===== src/rtl/output_uart_tx.sv =====
// ---------------------------------------------------------------------------
// output_uart_tx
// Byte-wide CPU output port that serialises bytes onto a UART line (8N1,
// LSB first, idle high). Writes are buffered in a 4-entry FIFO so the CPU
// can issue several OUT instructions without waiting for the line.
//
// Ports
//   clk        : single clock, rising edge
//   reset      : asynchronous, active-high reset
//   data_in    : byte to send, sampled when tx_en is high
//   tx_en      : one-cycle write strobe
//   tx         : registered serial output
//   busy       : frame in progress or bytes still queued
//   fifo_count : bytes queued but not yet started (0..4)
//   overflow   : sticky, a byte was dropped because the FIFO was full
// ---------------------------------------------------------------------------
module output_uart_tx #(
  parameter int CLKS_PER_BIT = 104
) (
  input  logic       clk,
  input  logic       reset,
  input  logic [7:0] data_in,
  input  logic       tx_en,
  output logic       tx,
  output logic       busy,
  output logic [2:0] fifo_count,
  output logic       overflow
);

  localparam int DATA_W = 8;
  localparam int BAUD_W = (CLKS_PER_BIT > 1) ? $clog2(CLKS_PER_BIT) : 1;
  localparam logic [BAUD_W-1:0] BAUD_MAX = BAUD_W'(CLKS_PER_BIT - 1);

  typedef enum logic [1:0] {IDLE, START, DATA, STOP} state_t;

  state_t              state, state_n;
  logic [BAUD_W-1:0]   baud, baud_n;
  logic [2:0]          bit_idx, bit_idx_n;
  logic [2:0]          bit_idx_inc;
  logic                tx_q, tx_n;
  logic [DATA_W-1:0]   shreg;
  logic [DATA_W-1:0]   mem [4];
  logic [1:0]          wr_ptr, rd_ptr;
  logic [2:0]          count;
  logic                overflow_q;
  logic                pop, push, baud_end;

  assign baud_end    = (baud == BAUD_MAX);
  assign bit_idx_inc = bit_idx + 3'd1;

  // A full FIFO can still accept when the head leaves on the same edge.
  assign push = tx_en && ((count != 3'd4) || pop);

  // Next-state and next-line-level logic; tx_n is the level the line takes
  // after the edge, so the output stays a plain flop.
  always_comb begin
    state_n   = state;
    baud_n    = baud;
    bit_idx_n = bit_idx;
    tx_n      = tx_q;
    pop       = 1'b0;
    case (state)
      IDLE: begin
        tx_n = 1'b1;
        if (count != 3'd0) begin
          pop     = 1'b1;
          state_n = START;
          baud_n  = '0;
          tx_n    = 1'b0;
        end
      end
      START: begin
        if (baud_end) begin
          state_n   = DATA;
          baud_n    = '0;
          bit_idx_n = 3'd0;
          tx_n      = shreg[0];
        end else begin
          baud_n = baud + 1'b1;
        end
      end
      DATA: begin
        if (baud_end) begin
          baud_n = '0;
          if (bit_idx == 3'd7) begin
            state_n = STOP;
            tx_n    = 1'b1;
          end else begin
            bit_idx_n = bit_idx_inc;
            tx_n      = shreg[bit_idx_inc];
          end
        end else begin
          baud_n = baud + 1'b1;
        end
      end
      STOP: begin
        if (baud_end) begin
          baud_n = '0;
          // Chain straight into the next start bit when more data waits.
          if (count != 3'd0) begin
            pop     = 1'b1;
            state_n = START;
            tx_n    = 1'b0;
          end else begin
            state_n = IDLE;
            tx_n    = 1'b1;
          end
        end else begin
          baud_n = baud + 1'b1;
        end
      end
      default: begin
        state_n = IDLE;
        tx_n    = 1'b1;
      end
    endcase
  end

  // Control registers
  always_ff @(posedge clk or posedge reset) begin
    if (reset) begin
      state      <= IDLE;
      baud       <= '0;
      bit_idx    <= 3'd0;
      tx_q       <= 1'b1;
      wr_ptr     <= 2'd0;
      rd_ptr     <= 2'd0;
      count      <= 3'd0;
      overflow_q <= 1'b0;
    end else begin
      state   <= state_n;
      baud    <= baud_n;
      bit_idx <= bit_idx_n;
      tx_q    <= tx_n;
      if (push) wr_ptr <= wr_ptr + 2'd1;
      if (pop)  rd_ptr <= rd_ptr + 2'd1;
      case ({push, pop})
        2'b10:   count <= count + 3'd1;
        2'b01:   count <= count - 3'd1;
        default: count <= count;
      endcase
      if (tx_en && !push) overflow_q <= 1'b1;
    end
  end

  // Data storage: FIFO entries and the frame shift register need no reset.
  always_ff @(posedge clk) begin
    if (push) mem[wr_ptr] <= data_in;
    if (pop)  shreg <= mem[rd_ptr];
  end

  assign tx         = tx_q;
  assign busy       = (state != IDLE) || (count != 3'd0);
  assign fifo_count = count;
  assign overflow   = overflow_q;

endmodule


===== config.mk =====
export PLATFORM = asap7
export DESIGN_NAME = output_uart_tx
export DESIGN_NICKNAME = d
export VERILOG_FILES = /design/src/rtl/output_uart_tx.sv
export SDC_FILE = /design/constraint.sdc
export NUM_CORES = 1
export LEC_CHECK = 0
export BUFFER_PORTS_ARGS = -buffer_cell BUFx3_ASAP7_75t_R
export CORE_UTILIZATION = 42
export CORNER = TC
export CTS_BUF_LIST = BUFx8_ASAP7_75t_R
export CTS_CLUSTER_SIZE = 40
export DETAILED_ROUTE_END_ITERATION = 8
export SETUP_SLACK_MARGIN = 20.0
export SYNTH_ARGS = -nofsm -noshare
export SYNTH_HDL_FRONTEND = slang
export SYNTH_SLANG_ARGS = --single-unit

===== constraint.sdc =====
# times in ps, capacitances in fF
create_clock -name clk -period 300 [get_ports clk]
set_input_delay 45 -clock clk [delete_from_list [all_inputs] [get_ports clk]]
set_output_delay 45 -clock clk [all_outputs]
set_load 1 [all_outputs]

==> impl_results.md, run 1 <==
* CP cell instances: OR3x1 > OR4x2 > OAI22x1 > BUFx6f > BUFx10 > AO21x1 > AND2x2
* DIE WIDTH at 12.4 um
* Detailed-route via count at 3,141
* Distinct cells, synth at 31
* Reg clk slew, reported paths at 15 ps
* Global route overflow at 0
* Die Y at 12.4 um
* Drt total wl at 822 um
* R2R Path Start: baud[2]$_DFFE_PP0P_
* Worst relative slew slack at 60.9%
* HPWL after detailed placement at 582 um
* PD cells at 16,800 nW/um^2
* CP Class: register to register
* CP Launch Type: register
* DR iter-0 viols at 74
* Ys async rst share at 34.4%
* Layout Nets at 434
* Max Slew Vio Count at 0
* Register area share after synthesis at 42.9%
* Final Hold Vio Count at 0
* Final core occ at 51.4%
* Peak supply drop at 3.63 mV
* Avg WL per Cell at 1.63 um
* Synth Register Bits at 61
* Setup tns final at 0 ps
* Largest net degree at the start of global routing at 32
* Die footprint at 155 um^2
* RSZ-0062 raised after global routing: true
* Setup crit end kind: register
* Final worst-path cycle share at 94.2%
* Mean post-synth cell area at 0.129 um^2
* Gr usage total at 6.92%
* Final number of setup-violating endpoints at 0
* Worst Skew at 3.55 ps
* Largest stage delay on the critical path at 61 ps
* Cells on worst reg2reg path at 7
* Vias per cell at 6.23
* Syn Inst Count at 356
* Transition time of the tightest slew-check pin at 125 ps
* Worst-Skew Late Latency at 53 ps
* CP Data Required Time at 334 ps
* Main flop type after synthesis: DFFHQNx1
* Core area at 106 um^2
* Inserted Clock Buffers at 9
* Status: completed
* Leakage power total at 50.1 nW
* Hold WC Path Type: input port to async pin
* IO Port Bufs at 16
* Clock root cell: BUFx8
* TritonCTS clock tree: done
* Htree depth at 3
* First-pass GRT wire length at 1360 um
* Sink Count at 61
* R2R Setup Slk at 18 ps
* Max-Cap Viols at 0
* GP Congestion at 0.527
* WP data arrival at 317 ps
* Share of layout cells above drive strength 1 at 33.9%
* Worst path slowest cell: DFFASRHQNx1
* Post-layout min period at 282 ps
* Vias in the first global route at 3,008
* DRC Markers at 0
* Area grow syn2layout at 19.5%
* DR pass1 iterations at 4
* N_diodes at 0
* F_max at 3540 MHz
* Initial Utilization at 43.0%
* FP Rows at 38
* Clock Path Buffers at 2
* # hold bufs at CTS at 0
* Warnings, synthesis at 1
* Crit Path Max Fanout at 6
* Reg2reg end: wr_ptr[1]$_DFFE_PP0P_
* IO Pins at 17
* Synthesized cell area at 45.8 um^2
* Post-DRT Antenna Nets at 0
-- area by class of cell --
class                           instances  area, um^2
Clock buffer                            9        1.57
Clock inverter                          7       0.437
Fill cell                             598        51.7
Inverter                               58        2.55
Multi-Input combinational cell        220        22.0
Sequential cell                        61        19.6
Tap cell                               76        2.22
Tie cell                               21       0.919
Timing Repair Buffer                   52        5.34
-- cells by family (layout without fill, tap and decap cells) --
family,Yosys count,in the layout,synth area share [%]
xor gates and xnor gates,7,7,2.45
buffers and inverters,75,126,9.82
AOI/OAI and AO/OA,96,96,21.9
and+or+nand+nor,116,117,22.9
other,1,21,0.0956
DFF,61,61,42.9
-- layer usage --
layer	vias up	routed length, um	global-route usage [%]
M1	1307	-	-
M7	-	0	0
M6	0	0	0
M4	23	45	2.34
M2	1706	334	14.8
M5	0	19	2.26
M3	105	423	14.4
-- worst max-delay path, delay by kind of cell (launching register included) --
| kind | cells | cell delay [ps] |
|---|---|---|
| DFF | 1 | 61 |
| AOI/OAI and AO/OA | 2 | 39 |
| and+or+nand+nor | 3 | 111 |
| buffers and inverters | 2 | 50 |
-- per-stage QoR --
stage,total power [mW],hold slack [ps],std cells,setup slack [ps],instance area (um^2)
4_1_cts,0.917,18.5,498,19.7,53.8
3_5_place_dp,0.695,53.3,471,-0.630,50.2
6_report,0.921,17.1,504,17.5,54.7
2_1_floorplan,0.653,50.5,376,1.63,46.7
5_1_grt,0.953,18.4,504,11.8,54.7
3_3_place_gp,0.693,52.8,471,2.69,50.2
-- Yosys cell counts (all sizes together), types with 4 or more instances --
cell	n	area, um^2
OA211	8	0.933
OA21	15	1.53
BUF	17	1.95
AND3	42	3.67
XNOR2	6	0.962
AND4	4	0.408
AO21	52	4.84
OAI21	6	0.700
AOI21	6	0.700
AO221	6	0.875
DFFASRHQN	21	7.96
OR3	10	0.875
AND2	16	1.40
DFFHQN	40	11.7
INV	58	2.54
NAND2	30	2.62
OR4	5	0.510
NOR2	4	0.408
-- flip-flops by register name (all words and copies together) (netlist names) --
signal      cells
wr_ptr          2
state           2
rd_ptr          2
overflow        1
bit_idx         3
shreg           8
baud            7
fifo_count      3
mem            32
tx              1
-- worst max path at each step --
stage / start / end / slack, ps / cells after the start
final: baud[2]$_DFFE_PP0P_ / wr_ptr[1]$_DFFE_PP0P_ / 18 / 7
after global routing: baud[2]$_DFFE_PP0P_ / mem[3][0]$_DFFE_PP_ / 12 / 7
after CTS: baud[2]$_DFFE_PP0P_ / mem[3][6]$_DFFE_PP_ / 20 / 7
after detailed placement: baud[2]$_DFFE_PP0P_ / mem[3][6]$_DFFE_PP_ / -0.6 / 6
after global placement: baud[0]$_DFFE_PP0P_ / mem[3][6]$_DFFE_PP_ / 3 / 6
after floorplan: baud[0]$_DFFE_PP0P_ / mem[3][4]$_DFFE_PP_ / 2 / 9
-- power by group --
part,internal [mW],switching [mW]
clock network,0.108,0.0925
registers,0.349,0.0378
logic,0.181,0.152
-- cells in the final DEF (no fill, tap or decap), types with 2 or more instances in the layout --
master / instances
INVx1: 59
BUFx3: 43
AND3x1: 41
DFFHQNx1: 40
AO21x1: 32
NAND2x1: 26
DFFASRHQNx1: 21
TIEHIx1: 21
AO21x2: 20
AND2x2: 16
OA21x2: 15
OR3x1: 10
BUFx8: 9
OA211x2: 8
OAI21x1: 6
XNOR2x2: 6
AOI21x1: 6
AO221x1: 6
NAND2x2: 5
BUFx6f: 5
AND4x1: 4
OR4x1: 4
INVx2: 3
NOR2x1: 3
OR2x2: 2
AND5x1: 2
INVx3: 2
BUFx12f: 2
-- timing repair --
item                                    4_1_cts  5_1_grt
resized for setup                            18        3
hold endpoints to repair                      0        0
setup buffers                                 7        5
endpoints found under the setup margin       41       40
cloned                                        4        1
pin swaps                                     2        4
Power figures use the tool's default switching activity.
==> run 2: changes to the inputs <==
CORE_UTILIZATION = 46   (was 42)
PLACE_DENSITY = 0.67   (was default)
==> run 2 against run 1 <==
Compared with the run above: worst hold slack lost 9.1 ps; die area decreased by 7.3%; non-clock buffer count decreased by 10; sequential power barely moved; combinational power down 5%; critical path depth unchanged; clock power rose by 4%; total power fell by 1.0%; wire length fell by 7.2%; flip-flop and latch count is the same; core utilization up 3.8 points; critical path type unchanged; largest power group unchanged.
==> impl_results.md, run 2 (synthesized netlist as in run 1, its figures left out) <==
* Status: completed (unchanged)
* Detailed-route via count at 3,051 (was 3,141)
* Die Y at 12.0 um (was 12.4 um)
* CP Class: register to register (unchanged)
* Gr usage total at 6.73% (was 6.92%)
* Clock root cell: BUFx8 (unchanged)
* Final number of setup-violating endpoints at 0 (unchanged)
* DIE WIDTH at 12.0 um (was 12.4 um)
* IO Port Bufs at 16 (unchanged)
* Htree depth at 3 (unchanged)
* Setup crit end kind: register (unchanged)
* TritonCTS clock tree: done (unchanged)
* Worst hold slack at 8.02 ps (was 17.1 ps)
* Final worst-path cycle share at 93.9% (was 94.2%)
* Area grow syn2layout at 16.5% (was 19.5%)
* IO Pins at 17 (unchanged)
* Transition time of the tightest slew-check pin at 84.6 ps (was 125 ps)
* RSZ-0062 raised after global routing: true (unchanged)
* Peak supply drop at 3.68 mV (was 3.63 mV)
* R2R Path Start: baud[2]$_DFFE_PP0P_ (unchanged)
* Largest register FFs at 32 (unchanged)
* Largest stage delay on the critical path at 62 ps (was 61 ps)
* Inserted Clock Buffers at 9 (unchanged)
* Post-DRT Antenna Nets at 0 (unchanged)
* Fin cells at 489 (was 504)
* Global route overflow at 0 (unchanged)
* Reg clk slew, reported paths at 14 ps (was 15 ps)
* Max-Cap Viols at 0 (unchanged)
* N_diodes at 0 (unchanged)
* Drt total wl at 763 um (was 822 um)
* Biggest regs: mem x32, shreg x8, baud x7 (unchanged)
* First-pass GRT wire length at 1280 um (was 1360 um)
* Top reg by flops: mem (unchanged)
* Die footprint at 143 um^2 (was 155 um^2)
* Layout Nets at 423 (was 434)
* Initial Utilization at 47.4% (was 43.0%)
* Most frequent cells in the layout: INVx1, AND3x1, DFFHQNx1 (was INVx1, BUFx3, AND3x1)
* Vias in the first global route at 2,936 (was 3,008)
* Crit Path Max Fanout at 5 (was 6)
* FP Rows at 36 (was 38)
* Clock Path Buffers at 2 (unchanged)
* Core area at 96.6 um^2 (was 106 um^2)
* CP Launch Type: register (unchanged)
* Crit path buf inv count at 2 (unchanged)
* Worst-Skew Late Latency at 52 ps (was 53 ps)
* Share of layout cells above drive strength 1 at 32.4% (was 33.9%)
* HPWL after detailed placement at 553 um (was 582 um)
* PD cells at 17,100 nW/um^2 (was 16,800 nW/um^2)
* Worst Skew at 3.23 ps (was 3.55 ps)
* Worst path slowest cell: DFFASRHQNx1 (unchanged)
* R2R Setup Slk at 18 ps (about the same)
* DR pass1 iterations at 3 (was 4)
* Worst relative slew slack at 73.5% (was 60.9%)
* Post-layout min period at 282 ps (about the same)
* Max Slew Vio Count at 0 (unchanged)
* Reg2reg end: mem[2][4]$_DFFE_PP_ (was wr_ptr[1]$_DFFE_PP0P_)
* Largest net degree at the start of global routing at 32 (unchanged)
* WP data arrival at 322 ps (was 317 ps)
* CP Data Required Time at 340 ps (was 334 ps)
* CP cell instances: OR3x1 > OR4x2 > OAI22x1 > BUFx3 > BUFx2 > AND3x1 > AO21x2 (was OR3x1 > OR4x2 > OAI22x1 > BUFx6f > BUFx10 > AO21x1 > AND2x2)
* Sink Count at 61 (unchanged)
* DRC Markers at 0 (unchanged)
* Vias per cell at 6.24 (was 6.23)
* Cells on worst reg2reg path at 7 (unchanged)
* DP Cell Count at 462 (was 471)
* CP top delay family: simple AND/OR/NAND/NOR gates (unchanged)
* F_max at 3550 MHz (was 3540 MHz)
* Most common cell after layout, fill and taps aside: INVx1 (unchanged)
* DR iter-0 viols at 61 (was 74)
* Final Hold Vio Count at 0 (unchanged)
* GP Congestion at 0.518 (was 0.527)
* Hold WC Path Type: input port to async pin (unchanged)
* Avg WL per Cell at 1.56 um (was 1.63 um)
* # fillers at 523 (was 598)
* Pwr Total at 0.911 mW (was 0.921 mW)
* Leakage power total at 47.6 nW (was 50.1 nW)
==> run 2: changes by cell type in the layout (fill, tap and decap cells not counted), sizes merged <==
| cell | change |
|---|---|
| INV | -1 |
| NAND2 | -1 |
| BUF | -9 |
==> run 2: cell type report <==
| type | count | area, um^2 | area share, % |
|---|---|---|---|
| clock buffers | 10 | 1.75 | 3.28 |
| clock inverters | 6 | 0.365 | 0.684 |
| inverters | 58 | 2.54 | 4.76 |
| multi-input cells | 219 | 22.0 | 41.2 |
| flip-flops and latches | 61 | 19.6 | 36.8 |
| well taps | 72 | 2.10 | 3.94 |
| tie cells | 21 | 0.919 | 1.72 |
| repair buffers | 42 | 4.02 | 7.55 |
==> run 2: report_power, final <==
part	switching, mW	total [mW]	internal [mW]
clock network	0.0911	0.209	0.118
logic	0.145	0.316	0.171
registers	0.0378	0.387	0.349
total	0.274	0.911	0.638
==> run 2: through the flow <==
stage / setup WS (ps) / util, % / area, um^2 / setup TNS (ps)
2_1_floorplan: 1.63 / - / 46.7 / 0
3_3_place_gp: 5.00 / 51.5 / 49.7 / 0
3_5_place_dp: -2.16 / 51.5 / 49.7 / -2.16
4_1_cts: 18.0 / 55.0 / 53.1 / 0
5_1_grt: 11.8 / 55.2 / 53.3 / 0
6_report: 18.2 / 55.2 / 53.3 / 0
==> run 2: how the worst max path moves through the flow <==
stage                              startpoint                         to  slack (ps)  cells after the start
final                     baud[2]$_DFFE_PP0P_        mem[2][4]$_DFFE_PP_          18                      7
after detailed placement  baud[2]$_DFFE_PP0P_  fifo_count[0]$_DFFE_PP0P_          -2                      5
after global routing      baud[0]$_DFFE_PP0P_        mem[2][4]$_DFFE_PP_          12                      7
after global placement    baud[2]$_DFFE_PP0P_  fifo_count[0]$_DFFE_PP0P_           5                      5
after CTS                 baud[2]$_DFFE_PP0P_     bit_idx[1]$_DFFE_PP0P_          18                      6
after floorplan           baud[0]$_DFFE_PP0P_        mem[3][4]$_DFFE_PP_           2                      9
==> run 2: per-layer routing <==
layer  wire length [um]  up-vias  track usage, %
M4                   49       18            1.80
M7                    0        -               0
M3                  383      113            13.7
M1                    -     1284               -
M6                    0        0               0
M5                   15        0            2.09
M2                  315     1636            15.1
==> run 2: repair_timing <==
action | in CTS | in global routing
resized for setup | 10 | 2
hold buffers | 0 | 0
endpoints found under the hold margin | 0 | 0
setup buffers | 7 | 0
endpoints found under the setup margin | 45 | 9
pin swaps | 3 | 4
gates cloned | 2 | 2
==> run 3: changes to the inputs <==
PLACE_DENSITY = 0.69   (was 0.67)
==> run 3 against run 2 <==
Compared with the run above: flip-flop and latch count is the same; maximum frequency shrank 2.3%; total power grew 1.6%; combinational power grew 5%; setup slack lost 6.8 ps; worst hold slack gained 5.7 ps; die area is the same; via count grew 5.3%; critical path type unchanged; largest power group unchanged.
==> impl_results.md, run 3 (synthesized netlist as in run 1, its figures left out) <==
* TritonCTS clock tree: done (unchanged)
* Reg clk slew, reported paths at 15 ps (was 14 ps)
* Largest stage delay on the critical path at 61 ps (was 62 ps)
* DRC Markers at 0 (unchanged)
* Gr usage total at 6.63% (was 6.73%)
* Peak supply drop at 5.38 mV (was 3.68 mV)
* Crit Path Max Fanout at 5 (unchanged)
* Final worst-path cycle share at 96.2% (was 93.9%)
* R2R Path Start: baud[0]$_DFFE_PP0P_ (was baud[2]$_DFFE_PP0P_)
* Die footprint at 143 um^2 (unchanged)
* Global route overflow at 0 (unchanged)
* Inserted Clock Buffers at 9 (unchanged)
* Layout Nets at 434 (was 423)
* First-pass GRT wire length at 1280 um (about the same)
* Largest net degree at the start of global routing at 32 (unchanged)
* Worst relative slew slack at 63.9% (was 73.5%)
* Status: completed (unchanged)
* R2R Setup Slk at 11 ps (was 18 ps)
* HPWL after detailed placement at 578 um (was 553 um)
* Top reg by flops: mem (unchanged)
* M4 wire len at 61 um (was 49 um)
* Core area at 96.6 um^2 (unchanged)
* # fillers at 534 (was 523)
* N_diodes at 0 (unchanged)
* Worst-Skew Late Latency at 53 ps (was 52 ps)
* CP cell instances: OR3x1 > OR4x2 > BUFx3 > OR4x1 > OR3x1 > OA211x2 (was OR3x1 > OR4x2 > OAI22x1 > BUFx3 > BUFx2 > AND3x1 > AO21x2)
* Share of layout cells above drive strength 1 at 34.3% (was 32.4%)
* Area grow syn2layout at 19.1% (was 16.5%)
* Sink Count at 61 (unchanged)
* Critical Path Source: baud[0]$_DFFE_PP0P_ (was baud[2]$_DFFE_PP0P_)
* Most common cell after layout, fill and taps aside: INVx1 (unchanged)
* IO Pins at 17 (unchanged)
* Pwr Total at 0.926 mW (was 0.911 mW)
* CP Data Required Time at 346 ps (was 340 ps)
* FP Rows at 36 (unchanged)
* Detailed-route via count at 3,214 (was 3,051)
* Vias in the first global route at 2,810 (was 2,936)
* F_max at 3470 MHz (was 3550 MHz)
* Final number of setup-violating endpoints at 0 (unchanged)
* Drt total wl at 823 um (was 763 um)
* Leakage power total at 49.7 nW (was 47.6 nW)
* M2 wire length at 355 um (was 315 um)
* Post-layout min period at 289 ps (was 282 ps)
* Max Slew Vio Count at 0 (unchanged)
* Vias per cell at 6.43 (was 6.24)
* Cells on worst reg2reg path at 6 (was 7)
* Setup tns final at 0 ps (unchanged)
* Clock root cell: BUFx8 (unchanged)
* RSZ-0062 raised after global routing: true (unchanged)
* Worst path slowest cell: DFFASRHQNx1 (unchanged)
* Final core occ at 56.4% (was 55.2%)
* Max-Cap Viols at 0 (unchanged)
* Transition time of the tightest slew-check pin at 116 ps (was 84.6 ps)
* Most frequent cells in the layout: INVx1, BUFx3, AND3x1 (was INVx1, AND3x1, DFFHQNx1)
* Critical Path Most Common Cell: OR3x1
* DR iter-0 viols at 66 (was 61)
* CP Launch Type: register (unchanged)
* DR pass1 iterations at 4 (was 3)
* Setup crit end kind: register (unchanged)
* Post-DRT Antenna Nets at 0 (unchanged)
* Reg2reg end: bit_idx[1]$_DFFE_PP0P_ (was mem[2][4]$_DFFE_PP_)
* GP Congestion at 0.550 (was 0.518)
* DP Cell Count at 465 (was 462)
* CP endpoint: bit_idx[1]$_DFFE_PP0P_ (was mem[2][4]$_DFFE_PP_)
* Htree depth at 3 (unchanged)
* IO Port Bufs at 16 (unchanged)
* WP data arrival at 334 ps (was 322 ps)
* Die Y at 12.0 um (unchanged)
* Largest register FFs at 32 (unchanged)
* Initial Utilization at 47.4% (unchanged)
* Fin cells at 500 (was 489)
* Hold WC Path Type: input port to async pin (unchanged)
* M3 wire length at 390 um (was 383 um)
* DIE WIDTH at 12.0 um (unchanged)
* Biggest regs: mem x32, shreg x8, baud x7 (unchanged)
* PD cells at 17,000 nW/um^2 (was 17,100 nW/um^2)
* Final Hold Vio Count at 0 (unchanged)
* CP Class: register to register (unchanged)
* Avg WL per Cell at 1.65 um (was 1.56 um)
* Worst Skew at 2.93 ps (was 3.23 ps)
* Clock Path Buffers at 2 (unchanged)
run 3: cell types whose count changed in the layout (fill, tap and decap cells not counted), sizes merged:
| cell | previous run | this run |
|---|---|---|
| NAND2 | 30 | 31 |
| INV | 64 | 65 |
| BUF | 52 | 61 |
run 3: metrics by stage:
step	worst slack, ps	cell area, um^2	hold slack (ps)
2_1_floorplan	1.63	46.7	50.5
3_3_place_gp	4.27	50.0	52.0
3_5_place_dp	1.79	50.0	52.7
4_1_cts	14.8	52.6	14.8
5_1_grt	5.81	54.5	15.2
6_report	11.4	54.5	13.7
run 3: worst min-delay path by stage:
stage / end / cells past startpoint / start / slack (ps)
final: fifo_count[1]$_DFFE_PP0P_ / 2 / reset / 14
after global routing: fifo_count[1]$_DFFE_PP0P_ / 2 / reset / 15
after CTS: fifo_count[1]$_DFFE_PP0P_ / 2 / reset / 15
after detailed placement: shreg[3]$_DFFE_PP_ / 1 / shreg[3]$_DFFE_PP_ / 53
after global placement: shreg[3]$_DFFE_PP_ / 1 / shreg[3]$_DFFE_PP_ / 52
after floorplan: shreg[3]$_DFFE_PP_ / 1 / shreg[3]$_DFFE_PP_ / 50
run 3: final cells by class:
cell class,count,area [um^2],area share [%]
clock buffer,9,1.57,2.89
clock inverter,7,0.510,0.937
inverter,58,2.55,4.68
multi-input combinational,220,22.1,40.5
sequential,61,19.6,36.0
tap,72,2.10,3.85
tie,21,0.919,1.69
timing repair buffer,52,5.13,9.42
run 3: power by group:
part           internal, mW  switching [mW]  total [mW]
sequential            0.349          0.0383       0.387
combinational         0.179           0.153       0.331
clock                 0.110          0.0973       0.208
total                 0.638           0.288       0.926
run 3: repair_timing:
item                                    in CTS  in global routing
setup buffers                                3                 10
gates cloned                                 0                  6
pin swaps                                    0                  9
endpoints found under the setup margin      39                 44
hold buffers                                 0                  0
resized for setup                            7                 18
run 3: worst max-delay path: cells and delay by family, from the launching register on:
| family | cells | cell delay, ps |
|---|---|---|
| AO/OA/AOI/OAI | 1 | 35 |
| AND/OR/NAND/NOR | 4 | 158 |
| buffers and inverters | 1 | 26 |
| flip-flops | 1 | 61 |
run 3: layer usage:
metal / up-vias / GRT usage (%) / part of all wire, %
M7: - / 0 / 0
M1: 1307 / - / -
M3: 157 / 12.3 / 47
M2: 1731 / 16.2 / 43
M5: 0 / 1.75 / 1.8
M4: 19 / 2.18 / 7.4
M6: 0 / 0 / 0
